===== src/rtl/alu_op_sequencer_if.sv =====
// rtl/alu_op_sequencer_if.sv - command/response handshake bundle for the ALU op sequencer
interface alu_op_sequencer_if #(
    parameter int W = 8
);
    logic           cmd_valid;
    logic           cmd_ready;
    logic [2:0]     cmd_op;
    logic [W-1:0]   cmd_a;
    logic [W-1:0]   cmd_b;
    logic           rsp_valid;
    logic           rsp_ready;
    logic [2*W-1:0] rsp_result;
    logic           rsp_zero;
    logic           rsp_carry;
    logic           rsp_err;

    modport master (
        output cmd_valid, cmd_op, cmd_a, cmd_b, rsp_ready,
        input  cmd_ready, rsp_valid, rsp_result, rsp_zero, rsp_carry, rsp_err
    );

    modport slave (
        input  cmd_valid, cmd_op, cmd_a, cmd_b, rsp_ready,
        output cmd_ready, rsp_valid, rsp_result, rsp_zero, rsp_carry, rsp_err
    );
endinterface


===== src/rtl/alu_op_sequencer.sv =====
// rtl/alu_op_sequencer.sv - ALU front-end controller with shift-add 8x8 multiply
module alu_op_sequencer #(
    parameter int W     = 8,
    parameter int CNT_W = 3
) (
    input  logic                clk,
    input  logic                rst_n,
    alu_op_sequencer_if.slave   bus,
    output logic [W-1:0]        alu_a,
    output logic [W-1:0]        alu_b,
    output logic [1:0]          alu_ctrl,
    output logic [2:0]          alu_ctrl2,
    input  logic [W-1:0]        alu_y,
    input  logic                alu_cout
);
    localparam logic [2:0] OP_ADD = 3'b000;
    localparam logic [2:0] OP_SUB = 3'b001;
    localparam logic [2:0] OP_AND = 3'b010;
    localparam logic [2:0] OP_OR  = 3'b011;
    localparam logic [2:0] OP_MUL = 3'b100;

    typedef enum logic [1:0] {
        S_IDLE = 2'd0,
        S_EXEC = 2'd1,
        S_MUL  = 2'd2,
        S_DONE = 2'd3
    } state_t;

    state_t             state;
    state_t             state_next;
    logic [2:0]         op_q;
    logic [W-1:0]       a_q;     // operand A, doubles as multiplicand
    logic [W-1:0]       b_q;     // operand B, doubles as multiplier shift register q
    logic [W-1:0]       acc_hi;
    logic [CNT_W-1:0]   cnt;
    logic [W:0]         add_sel;
    logic [2*W-1:0]     mul_shift;
    logic               mul_last;
    logic               op_legal;

    // One multiply iteration: conditionally take the adder sum, then shift {c,acc_hi,q} right
    always_comb begin
        add_sel   = b_q[0] ? {alu_cout, alu_y} : {1'b0, acc_hi};
        mul_shift = {add_sel, b_q[W-1:1]};
        mul_last  = (cnt == CNT_W'(W - 1));
        op_legal  = (op_q <= OP_OR);
    end

    // State register
    always_ff @(posedge clk or negedge rst_n) begin
        if (!rst_n) begin
            state <= S_IDLE;
        end else begin
            state <= state_next;
        end
    end

    // Next-state logic and ALU/handshake outputs; ALU lines idle at zero outside EXEC/MUL
    always_comb begin
        state_next    = state;
        bus.cmd_ready = 1'b0;
        bus.rsp_valid = 1'b0;
        alu_a         = '0;
        alu_b         = '0;
        alu_ctrl      = 2'b00;
        alu_ctrl2     = 3'b000;
        case (state)
            S_IDLE: begin
                bus.cmd_ready = 1'b1;
                if (bus.cmd_valid) begin
                    state_next = (bus.cmd_op == OP_MUL) ? S_MUL : S_EXEC;
                end
            end
            S_EXEC: begin
                alu_a = a_q;
                alu_b = b_q;
                if (op_q == OP_SUB) alu_ctrl  = 2'b01;
                if (op_q == OP_OR)  alu_ctrl2 = 3'b001;
                if (op_q == OP_AND) alu_ctrl2 = 3'b010;
                state_next = S_DONE;
            end
            S_MUL: begin
                alu_a = acc_hi;
                alu_b = a_q;
                if (mul_last) state_next = S_DONE;
            end
            S_DONE: begin
                bus.rsp_valid = 1'b1;
                if (bus.rsp_ready) state_next = S_IDLE;
            end
            default: state_next = S_IDLE;
        endcase
    end

    // Operand capture, multiply iteration state and response registers
    always_ff @(posedge clk or negedge rst_n) begin
        if (!rst_n) begin
            op_q           <= '0;
            a_q            <= '0;
            b_q            <= '0;
            acc_hi         <= '0;
            cnt            <= '0;
            bus.rsp_result <= '0;
            bus.rsp_zero   <= 1'b0;
            bus.rsp_carry  <= 1'b0;
            bus.rsp_err    <= 1'b0;
        end else begin
            case (state)
                S_IDLE: begin
                    if (bus.cmd_valid) begin
                        op_q   <= bus.cmd_op;
                        a_q    <= bus.cmd_a;
                        b_q    <= bus.cmd_b;
                        acc_hi <= '0;
                        cnt    <= '0;
                    end
                end
                S_EXEC: begin
                    if (op_legal) begin
                        bus.rsp_result <= {{W{1'b0}}, alu_y};
                        bus.rsp_zero   <= (alu_y == '0);
                        bus.rsp_carry  <= ((op_q == OP_ADD) || (op_q == OP_SUB)) ? alu_cout : 1'b0;
                        bus.rsp_err    <= 1'b0;
                    end else begin
                        bus.rsp_result <= '0;
                        bus.rsp_zero   <= 1'b1;
                        bus.rsp_carry  <= 1'b0;
                        bus.rsp_err    <= 1'b1;
                    end
                end
                S_MUL: begin
                    {acc_hi, b_q} <= mul_shift;
                    cnt           <= cnt + 1'b1;
                    if (mul_last) begin
                        bus.rsp_result <= mul_shift;
                        bus.rsp_zero   <= (mul_shift == '0);
                        bus.rsp_carry  <= 1'b0;
                        bus.rsp_err    <= 1'b0;
                    end
                end
                default: ;
            endcase
        end
    end
endmodule


===== src/flat_wrapper.sv =====
// flat-port wrapper written by rule: the top's interface ports become plain ports
module alu_op_sequencer_flat 
#(
    parameter int W     = 8,
    parameter int CNT_W = 3
)
  (clk, rst_n, alu_a, alu_b, alu_ctrl, alu_ctrl2, alu_y, alu_cout, bus_cmd_valid, bus_cmd_op, bus_cmd_a, bus_cmd_b, bus_rsp_ready, bus_cmd_ready, bus_rsp_valid, bus_rsp_result, bus_rsp_zero, bus_rsp_carry, bus_rsp_err);
  alu_op_sequencer_if #(.W(W)) bus_i ();
  input  logic clk;
  input  logic rst_n;
  output logic [W-1:0] alu_a;
  output logic [W-1:0] alu_b;
  output logic [1:0] alu_ctrl;
  output logic [2:0] alu_ctrl2;
  input  logic [W-1:0] alu_y;
  input  logic alu_cout;
  input wire logic [$bits(bus_i.cmd_valid)-1:0] bus_cmd_valid;
  input wire logic [$bits(bus_i.cmd_op)-1:0] bus_cmd_op;
  input wire logic [$bits(bus_i.cmd_a)-1:0] bus_cmd_a;
  input wire logic [$bits(bus_i.cmd_b)-1:0] bus_cmd_b;
  input wire logic [$bits(bus_i.rsp_ready)-1:0] bus_rsp_ready;
  output wire logic [$bits(bus_i.cmd_ready)-1:0] bus_cmd_ready;
  output wire logic [$bits(bus_i.rsp_valid)-1:0] bus_rsp_valid;
  output wire logic [$bits(bus_i.rsp_result)-1:0] bus_rsp_result;
  output wire logic [$bits(bus_i.rsp_zero)-1:0] bus_rsp_zero;
  output wire logic [$bits(bus_i.rsp_carry)-1:0] bus_rsp_carry;
  output wire logic [$bits(bus_i.rsp_err)-1:0] bus_rsp_err;
  assign bus_i.cmd_valid = bus_cmd_valid;
  assign bus_i.cmd_op = bus_cmd_op;
  assign bus_i.cmd_a = bus_cmd_a;
  assign bus_i.cmd_b = bus_cmd_b;
  assign bus_i.rsp_ready = bus_rsp_ready;
  assign bus_cmd_ready = bus_i.cmd_ready;
  assign bus_rsp_valid = bus_i.rsp_valid;
  assign bus_rsp_result = bus_i.rsp_result;
  assign bus_rsp_zero = bus_i.rsp_zero;
  assign bus_rsp_carry = bus_i.rsp_carry;
  assign bus_rsp_err = bus_i.rsp_err;
  alu_op_sequencer #(.W(W), .CNT_W(CNT_W)) u_core (.clk(clk), .rst_n(rst_n), .bus(bus_i), .alu_a(alu_a), .alu_b(alu_b), .alu_ctrl(alu_ctrl), .alu_ctrl2(alu_ctrl2), .alu_y(alu_y), .alu_cout(alu_cout));
endmodule

===== config.mk =====
export PLATFORM = asap7
export DESIGN_NAME = alu_op_sequencer_flat
export DESIGN_NICKNAME = d
export VERILOG_FILES = /design/src/rtl/alu_op_sequencer_if.sv /design/src/rtl/alu_op_sequencer.sv /design/src/flat_wrapper.sv
export SDC_FILE = /design/constraint.sdc
export NUM_CORES = 1
export LEC_CHECK = 0
export BUFFER_PORTS_ARGS = -buffer_cell BUFx2_ASAP7_75t_R
export CORE_MARGIN = 2
export CORE_UTILIZATION = 35
export CORNER = BC
export CTS_BUF_LIST = BUFx8_ASAP7_75t_R
export CTS_CLUSTER_DIAMETER = 30
export DETAILED_ROUTE_END_ITERATION = 6
export GPL_ROUTABILITY_DRIVEN = 0
export PLACE_DENSITY = 0.63
export SLEW_MARGIN = 25
export SYNTH_ARGS = -nofsm -noshare
export SYNTH_HDL_FRONTEND = slang
export SYNTH_SLANG_ARGS = --single-unit

===== constraint.sdc =====
# times in ps, capacitances in fF
create_clock -name clk -period 241 [get_ports clk]
set_input_delay 48.2 -clock clk [delete_from_list [all_inputs] [get_ports clk]]
set_output_delay 48.2 -clock clk [all_outputs]
set_load 0.5 [all_outputs]

===== asap7_excerpts/config.mk =====
# Some lines of asap7/config.mk
# The design's config.mk overrides what is set with ?=.
export DONT_USE_CELLS          = *x1p*_ASAP7* *xp*_ASAP7*
export DONT_USE_CELLS          += SDF* ICG*
export IO_PLACER_H             ?= M4
export IO_PLACER_V             ?= M5
export MIN_ROUTING_LAYER       ?= M2
export MIN_CLK_ROUTING_LAYER   ?= M4
export MAX_ROUTING_LAYER       ?= M7

===== asap7_excerpts/tech.lef =====
# Some lines of asap7/lef/asap7_tech_1x_201209.lef
LAYER M1
  TYPE ROUTING ;
  DIRECTION VERTICAL ;
  PITCH 0.036 ;
  WIDTH 0.018 ;
END M1
LAYER M2
  TYPE ROUTING ;
  DIRECTION HORIZONTAL ;
  WIDTH 0.018 ;
  PITCH 0.045 0.036 ;
END M2
LAYER M3
  TYPE ROUTING ;
  DIRECTION VERTICAL ;
  PITCH 0.036 ;
  WIDTH 0.018 ;
END M3
LAYER M4
  TYPE ROUTING ;
  DIRECTION HORIZONTAL ;
  PITCH 0.048 ;
  WIDTH 0.024 ;
END M4
LAYER M5
  TYPE ROUTING ;
  DIRECTION VERTICAL ;
  PITCH 0.048 ;
  WIDTH 0.024 ;
END M5
LAYER M6
  TYPE ROUTING ;
  DIRECTION HORIZONTAL ;
  PITCH 0.064 ;
  WIDTH 0.032 ;
END M6
LAYER M7
  TYPE ROUTING ;
  DIRECTION VERTICAL ;
  PITCH 0.064 ;
  WIDTH 0.032 ;
  TYPE ROUTING ;
  DIRECTION VERTICAL ;
END M7
# Some lines of asap7/lef/asap7sc7p5t_28_R_1x_220121a.lef
SITE asap7sc7p5t
  CLASS CORE ;
  SIZE 0.054 BY 0.270 ;
END asap7sc7p5t

===== asap7_excerpts/setRC.tcl =====
# Some lines of asap7/setRC.tcl
# kohm/um and fF/um, for estimates until the routed wires are extracted.
set_layer_rc -layer M2 -resistance 4.62311E-02 -capacitance 1.84542E-01
set_layer_rc -layer M3 -resistance 3.63251E-02 -capacitance 1.53955E-01
set_layer_rc -layer M4 -resistance 2.03083E-02 -capacitance 1.89434E-01
set_layer_rc -layer M5 -resistance 1.93005E-02 -capacitance 1.71593E-01
set_layer_rc -layer M6 -resistance 1.18619E-02 -capacitance 1.76146E-01
set_layer_rc -layer M7 -resistance 1.25311E-02 -capacitance 1.47030E-01
set_wire_rc -signal -resistance 3.23151E-02 -capacitance 1.73323E-01
set_wire_rc -clock -resistance 5.13971E-02 -capacitance 1.44549E-01

===== asap7_excerpts/cells.lib =====
/* An excerpt, not the whole library; the values are those that the flow read. Cells: for some kinds
   of gate, the type with the most total area after synthesis (run 1). It also covers part of the
   worst setup path after layout (run 1). Delay tables are given for some arcs of that path, cut to
   the rows and columns near its slews and loads. Where several tables fit an arc's edges, the
   slowest sets its delay; tables that set no delay on this path are left out. The other tables are
   samples, cut to their first index points. Units and nominal conditions, the same in each file,
   are given once. Other cells, attributes and tables are omitted. */
/* asap7/lib/NLDM/asap7sc7p5t_INVBUF_RVT_FF_nldm_220122.lib.gz */
library (asap7sc7p5t_INVBUF_RVT_FF_nldm_211120) {
  delay_model : table_lookup;
  capacitive_load_unit (1,ff);
  leakage_power_unit : "1pW";
  time_unit : "1ps";
  voltage_unit : "1V";
  input_threshold_pct_fall : 50;
  input_threshold_pct_rise : 50;
  nom_temperature : 0;
  nom_voltage : 0.77;
  output_threshold_pct_fall : 50;
  output_threshold_pct_rise : 50;
  slew_lower_threshold_pct_fall : 10;
  slew_lower_threshold_pct_rise : 10;
  slew_upper_threshold_pct_fall : 90;
  slew_upper_threshold_pct_rise : 90;
  operating_conditions (PVT_0P77V_0C) {
    process : 1;
    temperature : 0;
    voltage : 0.77;
  }
  lu_table_template (delay_template_7x7_x1) {
    variable_1 : input_net_transition;
    variable_2 : total_output_net_capacitance;
  }
  cell (BUFx2_ASAP7_75t_R) {
    area : 0.0729;
    pin (Y) {
      direction : output;
      function : "A";
      timing () {
        related_pin : "A";
        timing_sense : positive_unate;
        timing_type : combinational;
        cell_fall (delay_template_7x7_x1) {
          index_1 ("5, 10, 20, 40");
          index_2 ("1.44, 2.88");
          values ( \
            "13.3951, 15.6055", \
            "15.033, 17.2451", \
            "18.1586, 20.3794", \
            "22.9131, 25.2633" \
          );
        }
      }
    }
    pin (A) {
      direction : input;
      capacitance : 0.577042;
    }
  }
  cell (BUFx6f_ASAP7_75t_R) {
    area : 0.1458;
    pin (Y) {
      direction : output;
      function : "A";
      timing () {
        related_pin : "A";
        timing_sense : positive_unate;
        timing_type : combinational;
        cell_rise (delay_template_7x7_x1) {
          index_1 ("20, 40");
          index_2 ("11.52, 23.04, 46.08, 92.16");
          values ( \
            "19.9247, 25.3504, 35.7968, 56.5456", \
            "23.5191, 28.9429, 39.4394, 60.216" \
          );
        }
      }
    }
    pin (A) {
      direction : input;
      capacitance : 1.33316;
    }
  }
  cell (INVx1_ASAP7_75t_R) {
    area : 0.04374;
    leakage_power () {
      value : 32.6162;
    }
    pin (Y) {
      direction : output;
      function : "!A";
      timing () {
        related_pin : "A";
        timing_sense : negative_unate;
        timing_type : combinational;
        cell_fall (delay_template_7x7_x1) {
          index_1 ("10, 20, 40");
          index_2 ("2.88, 5.76");
          values ( \
            "11.3697, 17.9746", \
            "14.3589, 21.2492", \
            "18.6943, 27.2499" \
          );
        }
      }
    }
    pin (A) {
      direction : input;
      capacitance : 0.683716;
    }
  }
}
/* asap7/lib/NLDM/asap7sc7p5t_OA_RVT_FF_nldm_211120.lib.gz */
library (asap7sc7p5t_OA_RVT_FF_nldm_211120) {
  lu_table_template (delay_template_7x7_x1) {
    variable_1 : input_net_transition;
    variable_2 : total_output_net_capacitance;
  }
  power_lut_template (power_template_7x7_x1) {
    variable_1 : input_transition_time;
    variable_2 : total_output_net_capacitance;
  }
  cell (OAI22x1_ASAP7_75t_R) {
    area : 0.1458;
    leakage_power () {
      value : 120.078;
    }
    pin (Y) {
      direction : output;
      function : "(!A1 * !A2) + (!B1 * !B2)";
      timing () {
        related_pin : "A2";
        timing_sense : negative_unate;
        timing_type : combinational;
        when : "(!A1 * B1 * !B2)";
        cell_fall (delay_template_7x7_x1) {
          index_1 ("20, 40, 80");
          index_2 ("0.72, 1.44");
          values ( \
            "10.3828, 12.3343", \
            "12.8681, 15.4602", \
            "15.8736, 19.3218" \
          );
        }
      }
      internal_power () {
        related_pin : "B2";
        when : "(!A1 * A2 * !B1)";
        rise_power (power_template_7x7_x1) {
          index_1 ("5, 10, 20");
          index_2 ("0.72, 1.44, 2.88");
          values ( \
            "0.504092, 0.50543, 0.508642", \
            "0.495454, 0.495867, 0.501509", \
            "0.493895, 0.494897, 0.492654" \
          );
        }
      }
    }
    pin (A1) {
      direction : input;
      capacitance : 1.19764;
    }
    pin (A2) {
      direction : input;
      capacitance : 1.33519;
    }
    pin (B1) {
      direction : input;
      capacitance : 1.10439;
    }
    pin (B2) {
      direction : input;
      capacitance : 1.24926;
    }
  }
}
/* asap7/lib/NLDM/asap7sc7p5t_SIMPLE_RVT_FF_nldm_211120.lib.gz */
library (asap7sc7p5t_SIMPLE_RVT_FF_nldm_250407) {
  lu_table_template (delay_template_7x7) {
    variable_1 : input_net_transition;
    variable_2 : total_output_net_capacitance;
  }
  cell (NAND2x1_ASAP7_75t_R) {
    area : 0.08748;
    cell_leakage_power : 73.0228;
    leakage_power () {
      value : 73.0228;
    }
    pin (Y) {
      direction : output;
      function : "(!A) + (!B)";
    }
    pin (A) {
      direction : input;
      capacitance : 1.07898;
    }
    pin (B) {
      direction : input;
      capacitance : 1.08055;
    }
  }
  cell (NAND2x2_ASAP7_75t_R) {
    area : 0.1458;
    pin (Y) {
      direction : output;
      function : "(!A) + (!B)";
      timing () {
        related_pin : "A";
        timing_sense : negative_unate;
        timing_type : combinational;
        cell_rise (delay_template_7x7) {
          index_1 ("10, 20, 40");
          index_2 ("2.88, 5.76, 11.52");
          values ( \
            "11.3785, 15.3199, 23.0438", \
            "14.6549, 18.7669, 26.515", \
            "19.5022, 24.8643, 33.517" \
          );
        }
      }
    }
    pin (A) {
      direction : input;
      capacitance : 2.09909;
    }
    pin (B) {
      direction : input;
      capacitance : 2.22176;
    }
  }
}
/* asap7/lib/NLDM/asap7sc7p5t_SEQ_RVT_FF_nldm_220123.lib */
library (asap7sc7p5t_SEQ_RVT_FF_nldm_220123) {
  lu_table_template (delay_template_7x7) {
    variable_1 : input_net_transition;
    variable_2 : total_output_net_capacitance;
  }
  power_lut_template (passive_power_template_7x1) {
    variable_1 : input_transition_time;
  }
  cell (DFFASRHQNx1_ASAP7_75t_R) {
    area : 0.37908;
    leakage_power () {
      value : 190.671;
    }
    pin (QN) {
      direction : output;
      function : "IQN";
      timing () {
        related_pin : "CLK";
        timing_sense : non_unate;
        timing_type : rising_edge;
        cell_rise (delay_template_7x7) {
          index_1 ("10, 20");
          index_2 ("1.44, 2.88");
          values ( \
            "42.001, 47.8334", \
            "44.7092, 50.5411" \
          );
        }
      }
    }
    pin (CLK) {
      direction : input;
      capacitance : 0.503152;
      internal_power () {
        when : "(!D * !RESETN * !SETN * !QN)";
        rise_power (passive_power_template_7x1) {
          index_1 ("5, 10");
          values ( \
            "0.3345, 0.32966" \
          );
        }
      }
    }
    pin (D) {
      direction : input;
      capacitance : 0.623429;
    }
    pin (RESETN) {
      direction : input;
      capacitance : 0.802909;
    }
    pin (SETN) {
      direction : input;
      capacitance : 1.16446;
    }
    ff (IQN,IQNN) {
      clear : "!SETN";
      clocked_on : "CLK";
      next_state : "!D";
      preset : "!RESETN";
    }
  }
}

# Word-level counts from Yosys, hierarchy flattened
# Cells that the tools add are included.
[totals]
ff_bits = 51
input_bits = 32
elab_cells = 67
[op_classes]
n_addsub = 1
order_cmp = 1
n_eq_ne = 11
n_mux = 33
n_reduce_logical = 11
[op_table]
columns = ["operator", "n"]
rows = [
  ["$pmux 8 s2", 4],
  ["$pmux 16 s2", 1],
  ["$mux 8", 3],
  ["$logic_not 16->1", 1],
  ["$mux 16", 1],
  ["$mux 2", 6],
  ["$mux 1", 10],
  ["$mux 9", 1],
  ["$logic_not 8->1", 1],
  ["$pmux 2 s4", 1],
  ["$eq 3x2->1 const B", 2],
  ["$eq 3x3->1 const B", 2],
  ["$mux 3", 2],
  ["$pmux 1 s2", 3],
  ["$pmux 3 s2", 1],
  ["$reduce_and 2->1", 3],
  ["$eq 2x2->1 const B", 2],
  ["$ne 2x2->1 const B", 2],
  ["$reduce_bool 2->1", 2],
  ["$add 3x1->3 const B", 1],
  ["$eq 3x1->1 const B", 1],
  ["$le 3x2->1 const B", 1],
  ["$logic_not 3->1", 1],
  ["$reduce_and 3->1", 1],
  ["other kinds (4)", 4],
]

# Longest topological paths before layout
# Gate-level depths: netlist (run 1).
[depth]
depth_word = 5
mapped_depth = 8

# Worst setup path after synthesis (run 1)
# No wires, ideal clock.
[synth_timing]
path_type = "flip-flop to output port"
startpoint = "register u_core.state[1]"
endpoint = "output port alu_a[0]"
arrival_time_ps = 159.8
required_ps = 192.8
path_slack_ps = 33.0
stages_incl_launch_ff = 6
n_path_buf = 3
path_cell_list = "DFFASRHQNx1 BUFx2 NAND2x2 BUFx2 BUFx2 OAI22x1"
[synth_via]
elab_chain_len = 2
[synth_lines]
columns = ["item", "line", "source"]
rows = [
  ["start, declared", "alu_op_sequencer.sv:29", "state_t state;"],
  ["start signal, assigned", "alu_op_sequencer.sv:54", "state <= state_next;"],
  ["$eq 2x2->1 / $eq 2x1->1 (equally long branches)", "alu_op_sequencer.sv:67", "case (state)"],
  ["$pmux 8 s2 *", "alu_op_sequencer.sv:67", ""],
  ["end, declared", "flat_wrapper.sv:11", "output logic [W-1:0] alu_a;"],
]
# Mark *: on every way between the ends. The rest lies on a longest branch, timed or not.

# Worst setup path after layout (run 1)
[layout_timing]
startpoint = "register u_core.state[1]"
endpoint = "output port alu_b[5]"
[layout_via]
elab_chain_len = 2
[layout_lines]
columns = ["item", "line", "source"]
rows = [
  ["$eq 2x2->1 / $eq 2x1->1 (equally long branches)", "alu_op_sequencer.sv:67", ""],
  ["$pmux 8 s2 *", "alu_op_sequencer.sv:67", ""],
  ["end, declared", "flat_wrapper.sv:12", "output logic [W-1:0] alu_b;"],
]
# Marks and branches as above.

# Cells and area after synthesis (run 1), for the excerpt's cell types
[synth_cell_usage]
columns = ["cell", "n", "area_um2"]
rows = [
  ["DFFASRHQNx1", 51, 19.333],
  ["OAI22x1", 31, 4.520],
  ["NAND2x1", 20, 1.750],
  ["INVx1", 37, 1.618],
  ["BUFx2", 15, 1.094],
  ["BUFx6f", 2, 0.292],
  ["NAND2x2", 2, 0.292],
  ["other types (24)", 117, 12.335],
  ["all cells", 275, 41.232],
]

# Slew, load and delay along the final worst setup path (run 1)
# With extracted wires. A load is pins plus wire; the timer also models wire resistance, so a delay can differ from the table's value at that load.
[layout_path_start]
path_type = "flip-flop to output port"
launch_clock_arrival_ps = 37.7
[layout_path_arcs]
columns = ["cell", "pins", "edge_in_out", "input_wire_delay_ps", "input_transition_ps", "fanout", "load_cap_fF", "cell_delay_ps", "out_arrival_ps"]
rows = [
  ["DFFASRHQNx1", "CLK -> QN", "rise -> rise", 0.0, 14.3, 2, 1.57, 43.6, 81.3],
  ["INVx1", "A -> Y", "rise -> fall", 0.1, 19.2, 4, 4.11, 16.9, 98.3],
  ["NAND2x2", "A -> Y", "fall -> rise", 0.3, 24.6, 6, 6.69, 21.2, 119.8],
  ["BUFx6f", "A -> Y", "rise -> rise", 0.6, 28.2, 21, 23.40, 23.8, 144.2],
  ["OAI22x1", "A2 -> Y", "rise -> fall", 6.2, 35.2, 1, 0.82, 12.6, 163.0],
  ["BUFx2", "A -> Y", "fall -> fall", 0.1, 15.9, 1, 0.80, 15.9, 179.0],
]
[layout_path_end]
arrival_time_ps = 179.1
required_ps = 192.8
path_slack_ps = 13.7

==> results.yml, run 1 <==
synth:
  netlist_instances: 275
  yosysUniqueCellTypes: 31
  synth_area_leaders: "DFFASRHQNx1 (47%), OAI22x1 (11%), OA21x2 (5.0%), NAND2x1 (4.2%), INVx1 (3.9%)"
  synth_top_area_share_pct: 46.89
  yosysWarnings: 1
  ys_seq_area_share_pct: 46.89
  syn_area_um2: 41.23
  ys_ff_latch: 51
  synth.avg_cell_area_um2: 0.1499
  synth.largest_area_cell: "DFFASRHQNx1"
sta:
  fin_ws_ps: 13.71
  slew_headroom_pct: 74.85
  rsz0062_at_grt: "false"
  clock_skew_ps: 2.950
  worst_slew_pin_slew_ps: 80.47
  fin_crit_ps: 227.3
  max_freq_mhz: 4400
  finalMaxSlewViolations: 0
  setup_viol: 0
  timing.setup.tns_ps: 0
  hold_viol: 0
  post-route-period-util_pct: 94.31
  hold-worst-slack_ps: 16.79
outcome:
  status: "complete, no violations"
power:
  p_leak_nw: 23.02
  seq_power_share_pct: 36.7
  switching_share_pct: 41.39
  vdd_drop_max_v: 0.01145
  p_total_mw: 2.021
  clkPwrFrac_pct: 10.5
  power.density_nw_per_um2: 39120
  combPwrFrac_pct: 52.8
  p_int_mw: 1.184
  p_switching_mw: 0.8365
cells_and_area:
  area_growth_pct: 25.28
  fin_nets: 431
  fin_util_pct: 45.42
  design_area_um2: 51.66
  final_common_cell: "BUFx2"
  final_cell_mix: "BUFx2 (71), DFFASRHQNx1 (51), TIEHIx1 (51)"
  drive_gt1_share_pct: 36.25
  antenna_cells: 0
  final_cells: 478
drt:
  avgViaCountPerCell: 6.621
  vias: 3165
  first_pass_iters: 4
  drt_iter0_drc: 98
  drc: 0
  wl_per_cell_um: 2.100
  wl_m3_um: 436
  route.layer.m2.wl_um: 406
  routed.top_layer: "M5"
  ant_nets: 0
  routed-wl-m4_um: 129
  wl_mm: 1.004
grt:
  grt_max_degree: 31
  grt-ovfl-total: 0
  grt_pass1_vias: 2714
  grt_pass1_wl_mm: 1.525
  grtUsageTotal_pct: 5.347
clocking:
  cts_sinks: 51
  cts_tree: "done"
  ctsHoldBuffers: 0
  cts_buffer_depth: 2
  numCtsBuffers: 5
  cts-root-buf: "BUFx8"
  htreeDepth: 2
  clock_latency_ps: 39
  clk_pin_slew_ps: 14
min_path:
  min_path_type: "in -> reg"
  min_delay_path_depth: 2
die:
  die-area_um2: 220.6
  ios: 74
  die-width_um: 14.85
  die_h_um: 14.85
  initial_core_util_pct: 36.26
  num_rows: 39
  coreArea_um2: 113.7
place:
  place_ws_ps: 27.68
  dp.cells: 465
  portBuffers: 71
  dpl.hpwl_um: 806.1
  placed_area_um2: 49.99
critical_path:
  r2r.worst_path.cells: 5
  endpoint_kind: "output pin"
  start_kind: "flip-flop"
  required_ps: 193
  crit_fanout: 21
  arrival_ps: 179
  worst-setup-path-type: "reg -> out"
run:
  maxCapViolations: 0
[power groups by stage]
stage | sequential [mW] | combinational [mW] | clock, mW
after global routing | 0.751 | 1.12 | 0.226
after detailed placement | 0.758 | 1.03 | 0
after global placement | 0.759 | 1.03 | 0
final | 0.742 | 1.07 | 0.213
after CTS | 0.747 | 1.06 | 0.215
after floorplan | 0.711 | 0.839 | 0
[cells in the mapped netlist (all sizes together)]
cell       count
DFFASRHQN     51
INV           40
OAI22         31
NAND2         22
BUF           21
OA21          20
AO21          16
NOR2          15
AOI21         10
OA211         10
AO222          7
AND2           6
OR3            6
AND4           5
AND3           3
AND5           2
OAI21          2
OR4            2
AO221          1
AO32           1
OA22           1
OR5            1
TIEHI          1
TIELO          1
[what timing repair did]
| action | 4_1_cts | 5_1_grt |
|---|---|---|
| gates resized for setup | 1 | 0 |
| setup endpoints to repair | 17 | 13 |
| pin swaps | 1 | 0 |
| setup buffers | 4 | 1 |
[registers in the layout, indices dropped and copies added (netlist names)]
signal and cells:
u_core.bus.rsp_zero 1, u_core.bus.rsp_err 1, u_core.state 2, u_core.b_q 8, u_core.bus.rsp_carry 1, u_core.cnt 3, u_core.a_q 8, u_core.bus.rsp_result 16
u_core.op_q 3, u_core.acc_hi 8
[path summary, 6_finish.rpt]
path                                                 startpoint                               endpoint  slack [ps]
max in group asynchronous                                 rst_n  u_core.bus.rsp_result[12]$_DFFE_PN0P_         163
max reg2reg                           u_core.cnt[0]$_DFFE_PN0P_   u_core.bus.rsp_result[7]$_DFFE_PN0P_          38
max                                 u_core.state[1]$_DFFE_PN0P_                               alu_b[5]          14
min reg2reg                u_core.bus.rsp_result[9]$_DFFE_PN0P_   u_core.bus.rsp_result[9]$_DFFE_PN0P_          39
min                                               bus_rsp_ready            u_core.state[1]$_DFFE_PN0P_          17
min in group asynchronous                                 rst_n             u_core.op_q[1]$_DFFE_PN0P_          17
[cell type report]
cell class              count  area, µm²
multi-input cells         161      17.95
repair buffers             87      6.867
tie cells                  53      2.318
well taps                  78      2.274
clock buffers               5     0.8748
fillers                   600      62.07
clock inverters             3     0.2333
flip-flops and latches     51      19.33
inverters                  40      1.808
[layer usage]
| layer | vias to the layer above | GRT usage (%) |
|---|---|---|
| M3 | 236 | 9.154 |
| M4 | 33 | 2.759 |
| M6 | 0 | 0 |
| M7 | - | 0 |
| M1 | 1154 | - |
| M5 | 0 | 1.642 |
| M2 | 1742 | 12.85 |
[logic make-up (layout without fill, tap and decap cells)]
kind of cell / after synthesis / after routing / share of synthesized area, %
buffers and inverters: 61 / 135 / 9.512
AOI/OAI and AO/OA: 99 / 99 / 29.49
other: 2 / 53 / 0.2122
and+or+nand+nor: 62 / 62 / 13.90
DFF: 51 / 51 / 46.89
[worst max-delay path, stage by stage (launching register included)]
cell and delay, ps:
DFFASRHQNx1 44, INVx1 17, NAND2x2 21, BUFx6f 24
OAI22x1 13, BUFx2 16
(Power assumes the default switching activity.)
==> inputs of run 2 (changes only) <==
ABC_AREA = 1   (was not set)
CELL_PAD_IN_SITES_DETAIL_PLACEMENT = 0   (was not set)
CELL_PAD_IN_SITES_GLOBAL_PLACEMENT = 1   (was not set)
PLACE_DENSITY = 0.75   (was 0.63)
==> results.yml, run 2 <==
die:
  coreArea_um2: 119.0
  die-width_um: 15.09
  die-area_um2: 227.8
  num_rows: 40
  die_h_um: 15.09
  initial_core_util_pct: 36.21
  ios: 74
synth:
  synthFlopType: "DFFASRHQNx1"
  synth.largest_area_cell: "DFFASRHQNx1"
  synth_top_area_share_pct: 44.87
  ys_ff_latch: 51
  synthMostInstantiatedCell: "INVx1"
  ys_seq_area_share_pct: 44.87
  syn_area_um2: 43.08
  synth.avg_cell_area_um2: 0.1298
  yosysUniqueCellTypes: 27
  synth_area_leaders: "DFFASRHQNx1 (45%), AO21x1 (11%), NOR2x1 (7.9%), AND2x2 (6.1%), INVx1 (5.6%)"
  synth_commonest_cells: "INVx1 (55), AO21x1 (54), DFFASRHQNx1 (51)"
  yosysWarnings: 1
  netlist_instances: 332
  async_flop_share_pct: 100.0
drt:
  avgViaCountPerCell: 6.089
  drc: 0
  drt_iter0_drc: 106
  wl_mm: 1.058
  vias: 3270
  routed-wl-m4_um: 110
  ant_nets: 0
  first_pass_iters: 3
  route.layer.m2.wl_um: 430
  wl_per_cell_um: 1.970
  wl_m3_um: 465
place:
  portBuffers: 71
  place_ws_ps: 29.74
  dpl.hpwl_um: 851.9
sta:
  finalMaxSlewViolations: 0
  post-route-period-util_pct: 96.31
  slew_headroom_pct: 43.93
  rsz0062_at_grt: "false"
  clock_skew_ps: 2.864
  hold-worst-slack_ps: 31.34
  timing.setup.tns_ps: 0
  hold_viol: 0
  worst_slew_pin_slew_ps: 179.4
  setup_viol: 0
  fin_crit_ps: 232.1
  max_freq_mhz: 4308
  fin_ws_ps: 8.890
critical_path:
  start_kind: "flip-flop"
  critical-path-slowest-cell: "DFFASRHQNx1"
  arrival_ps: 184
  crit_fanout: 17
  max_stage_delay_ps: 54
  worst-setup-path-type: "reg -> out"
  path_cells: "BUFx3, NOR2x2, BUFx4f, AND4x1, BUFx2"
  required_ps: 193
  endpoint_kind: "output pin"
cells_and_area:
  drive_gt1_share_pct: 30.20
  largest_register_ffs: 16
  final_cell_mix: "BUFx2 (71), INVx1 (56), AO21x1 (54)"
  top_register: "u_core.bus.rsp_result"
  fin_nets: 488
  final_common_cell: "BUFx2"
  area_growth_pct: 24.53
  antenna_cells: 0
clocking:
  clk_pin_slew_ps: 15
  htreeDepth: 2
  cts_sinks: 51
  ctsHoldBuffers: 0
  cts_tree: "done"
  numCtsBuffers: 5
  cts-root-buf: "BUFx8"
  cts_buffer_depth: 2
  clock_latency_ps: 38
min_path:
  min_path_type: "in -> reg"
grt:
  grtUsageTotal_pct: 5.622
  grt_max_degree: 52
  grt_pass1_wl_mm: 1.640
  grt-ovfl-total: 0
  grt_pass1_vias: 3026
outcome:
  status: "complete, no violations"
power:
  vdd_drop_max_v: 0.01229
  power.density_nw_per_um2: 35180
  p_leak_nw: 24.96
run:
  maxCapViolations: 0
[run 2: cell types whose count changed in the layout (fill, tap and decap cells not counted), moves of 19 or more]
cell,before,now
INVx1,37,56
NOR2x1,15,38
AO21x1,16,54
OAI22x1,31,0
AND2x2,6,30
OA21x2,20,1
[run 2: path summary, 6_finish.rpt]
check | startpoint | end | slack, ps | cells after the start
max in group asynchronous | rst_n | u_core.op_q[2]$_DFFE_PN0P_ | 159 | 1
min in group asynchronous | rst_n | u_core.bus.rsp_result[12]$_DFFE_PN0P_ | 42 | 1
max reg2reg | u_core.state[0]$_DFFE_PN0P_ | u_core.bus.rsp_result[10]$_DFFE_PN0P_ | 25 | 7
min reg2reg | u_core.bus.rsp_result[7]$_DFFE_PN0P_ | u_core.bus.rsp_result[7]$_DFFE_PN0P_ | 48 | 2
min | bus_cmd_a[7] | u_core.a_q[7]$_DFFE_PN0P_ | 31 | 3
max | u_core.state[0]$_DFFE_PN0P_ | alu_ctrl2[0] | 9 | 5
[run 2: metal layers]
metal | up-vias | GRT usage [%] | part of all wire (%)
M7 | - | 0 | 0
M6 | 0 | 0 | 0
M5 | 0 | 1.851 | 4.8
M4 | 40 | 2.775 | 10
M3 | 166 | 10.22 | 44
M2 | 1812 | 12.81 | 41
M1 | 1252 | - | -
[run 2: kinds of logic (layout without fill, tap and decap cells)]
family | Yosys count | after routing | share of synthesized area [%]
AOI/OAI and AO/OA | 93 | 93 | 21.96
DFF | 51 | 51 | 44.87
buffers and inverters | 78 | 152 | 10.25
and+or+nand+nor | 108 | 108 | 22.71
other | 2 | 53 | 0.2030
[run 2: stage by stage]
stage	total power, mW	util [%]	cells	cell area, µm²
floorplan	1.440	-	383	45.31
finish	1.887	45.10	537	53.65
global route	1.974	45.10	537	53.65
CTS	1.880	44.75	533	53.25
detailed placement	1.624	43.37	521	51.60
global placement	1.616	43.37	521	51.60
[run 2: what timing repair did]
action,4_1_cts,5_1_grt
pin swaps,0,1
resized for setup,1,1
cloned,0,0
setup buffers,4,4
setup endpoints to repair,19,19
[run 2: power breakdown]
group          internal (mW)  switching (mW)  total [mW]
Clock                  0.132           0.101       0.233
Combinational          0.510           0.596        1.11
Sequential             0.468          0.0802       0.548
Total                   1.11           0.777        1.89
[run 2: final cells by class]
type	instances	area (µm²)
fill	686	65.32
sequential	51	19.33
multi-input combinational	201	19.30
timing repair buffer	85	6.430
inverter	59	2.668
tap	80	2.333
tie	53	2.318
clock buffer	7	1.225
clock inverter	1	0.04374
[run 2: worst max-delay path, delay by kind of cell, from the launching register on]
family	cells	cell delay (ps)
AND/OR/NAND/NOR	2	34
flip-flops	1	54
buffers and inverters	3	55
